--- src/rtl/upx1_bus_pkg.sv ---
// upx1_bus_pkg: shared constants and helpers for the uPx1 bus arbitration blocks.
package upx1_bus_pkg;

    // Upper bound on the number of arbitrated channels.
    localparam int MAX_CH = 16;

    // Ceiling log2 with a floor of 1, so a select field is never zero width.
    function automatic int clog2(input int n);
        int r;
        r = 0;
        for (int k = 0; k < 32; k++) begin
            if ((1 << r) < n) r++;
        end
        return (r < 1) ? 1 : r;
    endfunction

    // Reset value of the round-robin pointer: the last channel, so channel 0
    // is first in line after reset.
    function automatic int rr_ptr_rst(input int n);
        return n - 1;
    endfunction

endpackage

--- src/rtl/rr_arbiter.sv ---
// rr_arbiter: combinational round-robin grant with optional lock override.
// The search starts one past ptr and wraps; a valid lock pins the grant to lock_idx.
module rr_arbiter #(
    parameter int N    = 4,
    parameter int SELW = 2
) (
    input  logic [N-1:0]    req,
    input  logic [SELW-1:0] ptr,
    input  logic            lock_vld,
    input  logic [SELW-1:0] lock_idx,
    output logic [N-1:0]    grant,
    output logic [SELW-1:0] grant_idx
);

    logic w_found;

    // Pick the first requester above ptr, then wrap to the lowest at or below ptr.
    always_comb begin
        grant     = '0;
        grant_idx = '0;
        w_found   = 1'b0;
        if (lock_vld) begin
            // Locked: only the owner may be granted, and only while it requests.
            for (int i = 0; i < N; i++) begin
                if (int'(lock_idx) == i) grant[i] = req[i];
            end
            grant_idx = lock_idx;
        end else begin
            for (int i = 0; i < N; i++) begin
                if (!w_found && req[i] && (i > int'(ptr))) begin
                    grant[i]  = 1'b1;
                    grant_idx = SELW'(i);
                    w_found   = 1'b1;
                end
            end
            for (int i = 0; i < N; i++) begin
                if (!w_found && req[i] && (i <= int'(ptr))) begin
                    grant[i]  = 1'b1;
                    grant_idx = SELW'(i);
                    w_found   = 1'b1;
                end
            end
        end
    end

endmodule

--- src/rtl/mux_arb_nto1.sv ---
// mux_arb_nto1: N-input W-bit round-robin arbitrated mux with valid/ready on
// both sides and a registered output stage (1 word/cycle, 1 cycle latency).
// Optional grant locking is compiled in with the macro MUX_ARB_LOCK_EN.
module mux_arb_nto1
    import upx1_bus_pkg::*;
#(
    parameter  int N    = 4,
    parameter  int W    = 8,
    localparam int SELW = clog2(N)
) (
    input  logic            clk,
    input  logic            rst,
    input  logic [N-1:0]    in_valid,
    output logic [N-1:0]    in_ready,
    input  logic [N*W-1:0]  in_data,
`ifdef MUX_ARB_LOCK_EN
    input  logic [N-1:0]    in_lock,
`endif
    output logic            out_valid,
    input  logic            out_ready,
    output logic [W-1:0]    out_data,
    output logic [SELW-1:0] out_sel
);

    localparam logic [SELW-1:0] RR_PTR_RST = SELW'(rr_ptr_rst(N));

    logic [SELW-1:0] r_ptr;
    logic            w_load_en;
    logic            w_xfer;
    logic [N-1:0]    w_grant;
    logic [SELW-1:0] w_grant_idx;
    logic [W-1:0]    w_data;
    logic            w_lock_vld;
    logic [SELW-1:0] w_lock_idx;

    rr_arbiter #(
        .N    (N),
        .SELW (SELW)
    ) u_arb (
        .req       (in_valid),
        .ptr       (r_ptr),
        .lock_vld  (w_lock_vld),
        .lock_idx  (w_lock_idx),
        .grant     (w_grant),
        .grant_idx (w_grant_idx)
    );

    // The output register can take a word when empty or being drained this cycle.
    assign w_load_en = !out_valid || out_ready;
    assign in_ready  = rst ? '0 : (w_grant & {N{w_load_en}});
    assign w_xfer    = |(in_valid & in_ready);

    // AND-OR select of the granted channel's data (grant is one-hot or zero).
    always_comb begin
        w_data = '0;
        for (int i = 0; i < N; i++) begin
            w_data = w_data | (in_data[W*i +: W] & {W{w_grant[i]}});
        end
    end

    // Output register and round-robin pointer; a plain drain keeps data/sel.
    always_ff @(posedge clk) begin
        if (rst) begin
            out_valid <= 1'b0;
            out_data  <= '0;
            out_sel   <= '0;
            r_ptr     <= RR_PTR_RST;
        end else if (w_xfer) begin
            out_valid <= 1'b1;
            out_data  <= w_data;
            out_sel   <= w_grant_idx;
            r_ptr     <= w_grant_idx;
        end else if (out_ready) begin
            out_valid <= 1'b0;
        end
    end

`ifdef MUX_ARB_LOCK_EN
    logic            r_lock_vld;
    logic [SELW-1:0] r_lock_idx;

    // Each beat from the granted channel re-evaluates its lock request; the
    // unlocking beat itself is still granted to the owner.
    always_ff @(posedge clk) begin
        if (rst) begin
            r_lock_vld <= 1'b0;
            r_lock_idx <= '0;
        end else if (w_xfer) begin
            r_lock_vld <= |(in_lock & w_grant);
            r_lock_idx <= w_grant_idx;
        end
    end

    assign w_lock_vld = r_lock_vld;
    assign w_lock_idx = r_lock_idx;
`else
    assign w_lock_vld = 1'b0;
    assign w_lock_idx = '0;
`endif

endmodule

--- config.mk ---
export PLATFORM = asap7
export DESIGN_NAME = mux_arb_nto1
export DESIGN_NICKNAME = d
export VERILOG_FILES = /design/src/rtl/upx1_bus_pkg.sv /design/src/rtl/rr_arbiter.sv /design/src/rtl/mux_arb_nto1.sv
export SDC_FILE = /design/constraint.sdc
export NUM_CORES = 1
export LEC_CHECK = 0
export ABC_AREA = 1
export BUFFER_PORTS_ARGS = -buffer_cell BUFx3_ASAP7_75t_R
export CORE_MARGIN = 3
export CORE_UTILIZATION = 51
export CORNER = TC
export DETAILED_ROUTE_END_ITERATION = 10
export PLACE_DENSITY = 0.89
export SLEW_MARGIN = 20
export SYNTH_ARGS = -nofsm -noshare
export SYNTH_HDL_FRONTEND = slang
export SYNTH_HIERARCHICAL = 1
export SYNTH_MINIMUM_KEEP_SIZE = 0
export SYNTH_SLANG_ARGS = --single-unit
export TNS_END_PERCENT = 1
--- constraint.sdc ---
# times in ps, capacitances in fF
create_clock -name clk -period 465 [get_ports clk]
set_input_delay 93 -clock clk [delete_from_list [all_inputs] [get_ports clk]]
set_output_delay 93 -clock clk [all_outputs]
set_load 5 [all_outputs]
==> results of run 1 <==
[metrics by stage]
step / std cells / instance area (sq um) / total power [mW] / hold WS [ps]
after floorplan: 164 / 19.13 / 0.07692 / 74.92
after global placement: 256 / 24.57 / 0.08951 / 75.36
after detailed placement: 256 / 24.57 / 0.09043 / 76.27
after CTS: 260 / 24.86 / 0.1083 / 76.80
after global routing: 260 / 24.86 / 0.1119 / 79.10
final: 260 / 24.86 / 0.1083 / 76.11
[how the worst max path moves through the flow]
stage	start	to	cells past startpoint
floorplan	in_valid[3]	r_ptr[1]	14
global placement	in_valid[3]	out_data[0]	14
detailed placement	in_valid[3]	out_sel[1]	14
CTS	r_ptr[1]	in_ready[3]	12
global route	r_ptr[1]	in_ready[3]	12
finish	r_ptr[1]	in_ready[3]	12
[layer usage]
| metal | routed length (um) | up-vias |
|---|---|---|
| M7 | 0 | - |
| M6 | 0 | 0 |
| M5 | 73 | 0 |
| M4 | 72 | 40 |
| M3 | 211 | 91 |
| M2 | 138 | 746 |
| M1 | - | 629 |
[tightest hold or removal path: stages, from the launching register on]
cell and delay, ps:
DFFHQNx1 50, INVx1 12, NAND3x1 18, AOI21x1 10
[logic make-up after synthesis]
logic type / Yosys count / share of synthesized area (%)
flops: 13 / 20.23
other cells: 1 / 0.2335
compound gates: 48 / 29.34
simple gates: 60 / 39.14
buf+inv: 33 / 11.05
[Yosys cell counts (3+ instances only)]
cell | instances | area share (%)
INVx1 | 23 | 5.4
NOR2x1 | 17 | 7.9
AO22x1 | 16 | 11
AOI21x1 | 15 | 9.3
DFFHQNx1 | 13 | 20
AO21x1 | 11 | 5.1
NAND2x1 | 10 | 4.7
NAND3x1 | 10 | 8.6
NAND2x2 | 8 | 6.2
OAI21x1 | 5 | 3.1
NOR3x1 | 4 | 3.4
BUFx6f | 3 | 2.3
[final cells by class]
type | count | area [sq um]
repair buffers | 56 | 4.957
multi-input cells | 108 | 12.83
fillers | 187 | 9.127
flip-flops and latches | 13 | 3.791
inverters | 27 | 1.327
tie cells | 10 | 0.4374
well taps | 42 | 1.225
clock buffers | 4 | 0.2916
[power breakdown]
| part | switching [mW] | leakage [nW] | internal, mW |
|---|---|---|---|
| logic | 0.0296 | 18.9 | 0.0218 |
| clock network | 0.0106 | 0.273 | 0.00873 |
| registers | 0.000868 | 2.87 | 0.0366 |
[state kept, by name, indices dropped and copies added, names as in the netlist]
signal	count
out_data	8
out_sel	2
out_valid	1
r_ptr	2
==> metrics.md, run 1 <==
| Metric | Value |
|---|---|
| Clock skew | `2.803 ps` |
| Post-DP HPWL | `around 450 um` |
| Pwr dens | `roughly 4400 mW/mm^2` |
| CORE AREA | `around 34 sq um` |
| CTS Hold Bufs | `0` |
| Initial core utilization | `55.13%` |
| Setup Buffers After CTS | `0` |
| Seq/Total Area, Yosys | `20.23%` |
| Synth-to-layout area growth | `32.69%` |
| Setup TNS | `0 ps` |
| Crit end category | `output pin` |
| Worst Hold Launch | `out_data[5]` |
| Worst slew pin tran | `66.94 ps` |
| CTS tree | `done` |
| Setup Viol. Count Final | `0` |
| Yosys warns | `33` |
| Leading cell type in the layout, fill and taps excluded | `BUFx3` |
| Vias | `1506` |
| Worst min path class | `reg2reg` |
| Resize count post-CTS | `0` |
| DRC errors left | `0` |
| Drt wl/cell | `1.904 um` |
| #FFs+latches synth | `13` |
| Commonest non-fill, non-tap cells in the layout | `BUFx3, INVx1, NOR2x1` |
| CTS root buf | `BUFx2` |
| Nets | `258` |
| Final Hold Fails | `0` |
| Placement-stage worst setup slack | `41.27 ps` |
| Maximum clock insertion buffer count | `2` |
| Routed WL | `between 400 and 500 um` |
| CP Launch Type | `flop` |
| Largest net degree at the start of global routing | `19` |
| RSZ-0062 raised after global routing | `false` |
| Standby leakage power | `roughly 22 nW` |
| Antenna fix cells | `0` |
| Hold Path Sink | `out_data[5]` |
| Number of global-route vias before repair | `1558` |
| Area of the mapped netlist | `between 15 and 20 sq um` |
| Gr ovfl total | `0` |
| Final Max Slew Viols | `0` |
| Layout cell share with drive strength beyond 1 | `36.70%` |
| Total CTS buffers | `3` |
| Mapped Cells | `155` |
| Total die area | `between 100 and 150 sq um` |
| VDD IR max | `1.395 mV` |
| Critical path required time | `372 ps` |
| Crit-path slowest cell | `DFFHQNx1` |
| Vias/cell | `around 5.8` |
| CTS Sinks | `13` |
| Slack of the critical path | `29.94 ps` |
| Fmax | `2.299 GHz` |
| Synth async-reset ratio | `0%` |
| Maxcap violations | `0` |
| H-Tree Depth | `1` |
| Data arrival, critical path | `342 ps` |
| PortBufs | `53` |
| Crit Path Max Fanout | `9` |
| GR Layer Usage M4 | `2.806%` |
| Critical setup path kind | `reg2out` |
| Max incr delay on CP | `about 57 ps` |
| Mean Syn Cell Area | `0.1209 sq um` |
| Reg2reg setup slack | `between 70 and 80 ps` |
| RR Endpoint | `out_data[6]` |
| GRT Total Usage | `between 4 and 5%` |
| Io pins | `54` |
| Dominant synthesized flop cell | `DFFHQNx1` |
| Slew HR | `79.08%` |
| Worst path bufs/invs | `3` |
| Status | `completed` |
| CP delay by family, top | `simple AND/OR/NAND/NOR gates` |
| Fin crit period | `approximately 440 ps` |
| M2 Use GR | `6.344%` |
| Worst-skew pair later-pin latency | `42 ps` |
| R2R cell count | `15` |
| Synth unique cells | `27` |
| Post-layout utilization of the core | `73.14%` |
| Grt M3 use | `7.642%` |
| Die Ht | `12.06 um` |
| CP Cell Sequence | `INVx2 -> INVx4 -> NAND2x2 -> OAI21x1 -> NOR3x2 -> NAND3x2 -> NOR2x2 -> OAI21x1 -> NAND2x1 -> NAND2x2 -> NOR2x1 -> BUFx3` |
| Antenna viol nets, final | `0` |
| Worst r2r src | `r_ptr[1]` |
| GP Congestion | `0.4989` |
| Die Width | `12.06 um` |
| Drt first-iter violations | `27` |
| GRT busiest layer | `M3` |
| Global-route wire length before repair | `766 um` |
| TritonRoute pass-1 iters | `2` |
| Hold Crit Depth | `3` |
| Clock transition at path regs | `24 ps` |
| Crit share post-route | `93.56%` |
| Std-Cell Rows | `21` |
No activity file was read; power rests on OpenSTA's default activity.
==> run 2: changes to the inputs <==
CORE_MARGIN = 2   (was 3)
CORE_UTILIZATION = 46   (was 51)
PLACE_DENSITY = 0.85   (was 0.89)
clock period = 394 ps   (was 465 ps; I/O delays follow)
==> metrics.md, run 2 (synthesized netlist as in run 1, its figures left out) <==
| Metric | Value |
|---|---|
| RSZ-0062 raised after global routing | `true` |
| Hold Crit Depth | `2` |
| Fin crit period | `393.1 ps` |
| R2R cell count | `16` |
| Total die area | `107.8 sq um` |
| Antenna fix cells | `0` |
| Largest register FFs | `8` |
| Slew HR | `77.27%` |
| Pwr dens | `about 5400 mW/mm^2` |
| Clock transition at path regs | `26 ps` |
| Crit share post-route | `~100%` |
| Worst r2r src | `r_ptr[1]` |
| Placement-stage worst setup slack | `7.498 ps` |
| Maxcap violations | `0` |
| Vias/cell | `5.500` |
| Fin cells | `274` |
| Slack of the critical path | `0.8668 ps` |
| Initial core utilization | `47.75%` |
| Worst min path class | `in2reg` |
| Layout cell share with drive strength beyond 1 | `39.47%` |
| CP Launch Type | `flop` |
| PortBufs | `53` |
| CTS Sinks | `13` |
| Post-DP HPWL | `386 um` |
| Setup Viol. Count Final | `0` |
| Io pins | `54` |
| Hold Path Sink | `out_data[4]` |
| Status | `completed` |
| Clock skew | `3.796 ps` |
| CTS tree | `done` |
| Critical setup path kind | `reg2out` |
| Largest net degree at the start of global routing | `17` |
| CTS root buf | `BUFx2` |
| Gr ovfl total | `0` |
| H-Tree Depth | `1` |
| Final Max Slew Viols | `0` |
| Vias | `1507` |
| Drt first-iter violations | `22` |
| Worst Hold Launch | `rst` |
| Worst slew pin tran | `72.73 ps` |
| Antenna viol nets, final | `0` |
| RR Endpoint | `out_data[2]` |
| Global-route wire length before repair | `between 600 and 700 um` |
| Number of global-route vias before repair | `1473` |
| Design area | `25.98 sq um` |
| Data arrival, critical path | `314 ps` |
| Standby leakage power | `23.84 nW` |
| Placed Area | `25.03 sq um` |
| Std-Cell Rows | `23` |
| Critical path required time | `315 ps` |
| GP Congestion | `0.4786` |
| Total power | `about 0.14 mW` |
| Maximum clock insertion buffer count | `2` |
| Total CTS buffers | `3` |
| Cells after DPL | `~260` |
| Reg2reg setup slack | `between 20 and 25 ps` |
| Synth-to-layout area growth | `38.68%` |
| Worst-skew pair later-pin latency | `42 ps` |
| Routed WL | `438 um` |
| Drt wl/cell | `1.599 um` |
| Die Width | `a little over 10 um` |
| CTS Hold Bufs | `0` |
| Crit end category | `output pin` |
| Commonest non-fill, non-tap cells in the layout | `BUFx3, INVx1, NOR2x1` |
| Nets | `268` |
| GRT Total Usage | `4.840%` |
| Reg with most FFs | `out_data` |
| Crit Path Max Fanout | `4` |
| VDD IR max | `1.946 mV` |
| DRC errors left | `0` |
| TritonRoute pass-1 iters | `2` |
| CORE AREA | `roughly 39 sq um` |
| Resize count post-CTS | `0` |
| Leading cell type in the layout, fill and taps excluded | `BUFx3` |
| Largest registers | `out_data: 8 flops, out_sel: 2 flops, r_ptr: 2 flops` |
| Final Hold Fails | `0` |
| Die Ht | `10.38 um` |
| Fmax | `2.544 GHz` |
run 2: cell count changes in the layout (fill, tap and decap cells not counted), sizes merged:
cell  change
BUF      +10
run 2: power breakdown:
| part | total, mW | switching, mW | leakage (nW) | internal, mW |
|---|---|---|---|---|
| registers | 0.0442 | 0.00106 | 2.87 | 0.0432 |
| logic | 0.0639 | 0.0352 | 20.5 | 0.0287 |
| clock network | 0.0315 | 0.0131 | 0.512 | 0.0184 |
run 2: repair_timing:
item | in CTS | in global routing
setup buffers | 5 | 1
endpoints found under the setup margin | 2 | 3
pin swaps | 5 | 3
run 2: routing by layer:
layer  routed length (um)  vias up  global-route usage, %
M4                     27       41                  1.329
M6                      0        0                      0
M7                      0        -                      0
M3                    205       66                  9.800
M2                    153      751                  8.875
M1                      -      649                      -
M5                     51        0                  3.608
run 2: worst max-delay path by stage:
stage | startpoint | endpoint | depth (start not counted)
CTS | r_ptr[1] | in_ready[3] | 12
global route | r_ptr[1] | in_ready[3] | 12
finish | r_ptr[1] | in_ready[2] | 10
detailed placement | in_valid[3] | out_data[2] | 14
global placement | in_valid[3] | out_data[7] | 14
floorplan | in_valid[3] | r_ptr[1] | 14
run 2: final cells by class:
class	instances	area, sq um
timing repair buffer	66	5.832
tie	10	0.4374
tap	46	1.341
fill	239	13.25
clock buffer	4	0.4228
sequential	13	3.791
multi-input combinational	108	12.83
inverter	27	1.327
run 2: worst max-delay path, stage by stage (launching register included):
cell and delay (ps):
DFFHQNx1 58, INVx2 18, INVx4 12, NAND2x2 10
OAI21x1 23, NOR3x2 24, AO21x1 32, AO21x1 31
NAND2x2 19, NOR2x1 13, BUFx3 27
run 2: through the flow:
stage | TNS, ps | utilization [%] | hold WS (ps)
floorplan | 0 | - | 74.92
global placement | 0 | 63.81 | 75.54
detailed placement | 0 | 63.81 | 75.48
CTS | -4.208 | 66.00 | 62.46
global route | -27.65 | 66.22 | 65.17
finish | 0 | 66.22 | 63.29
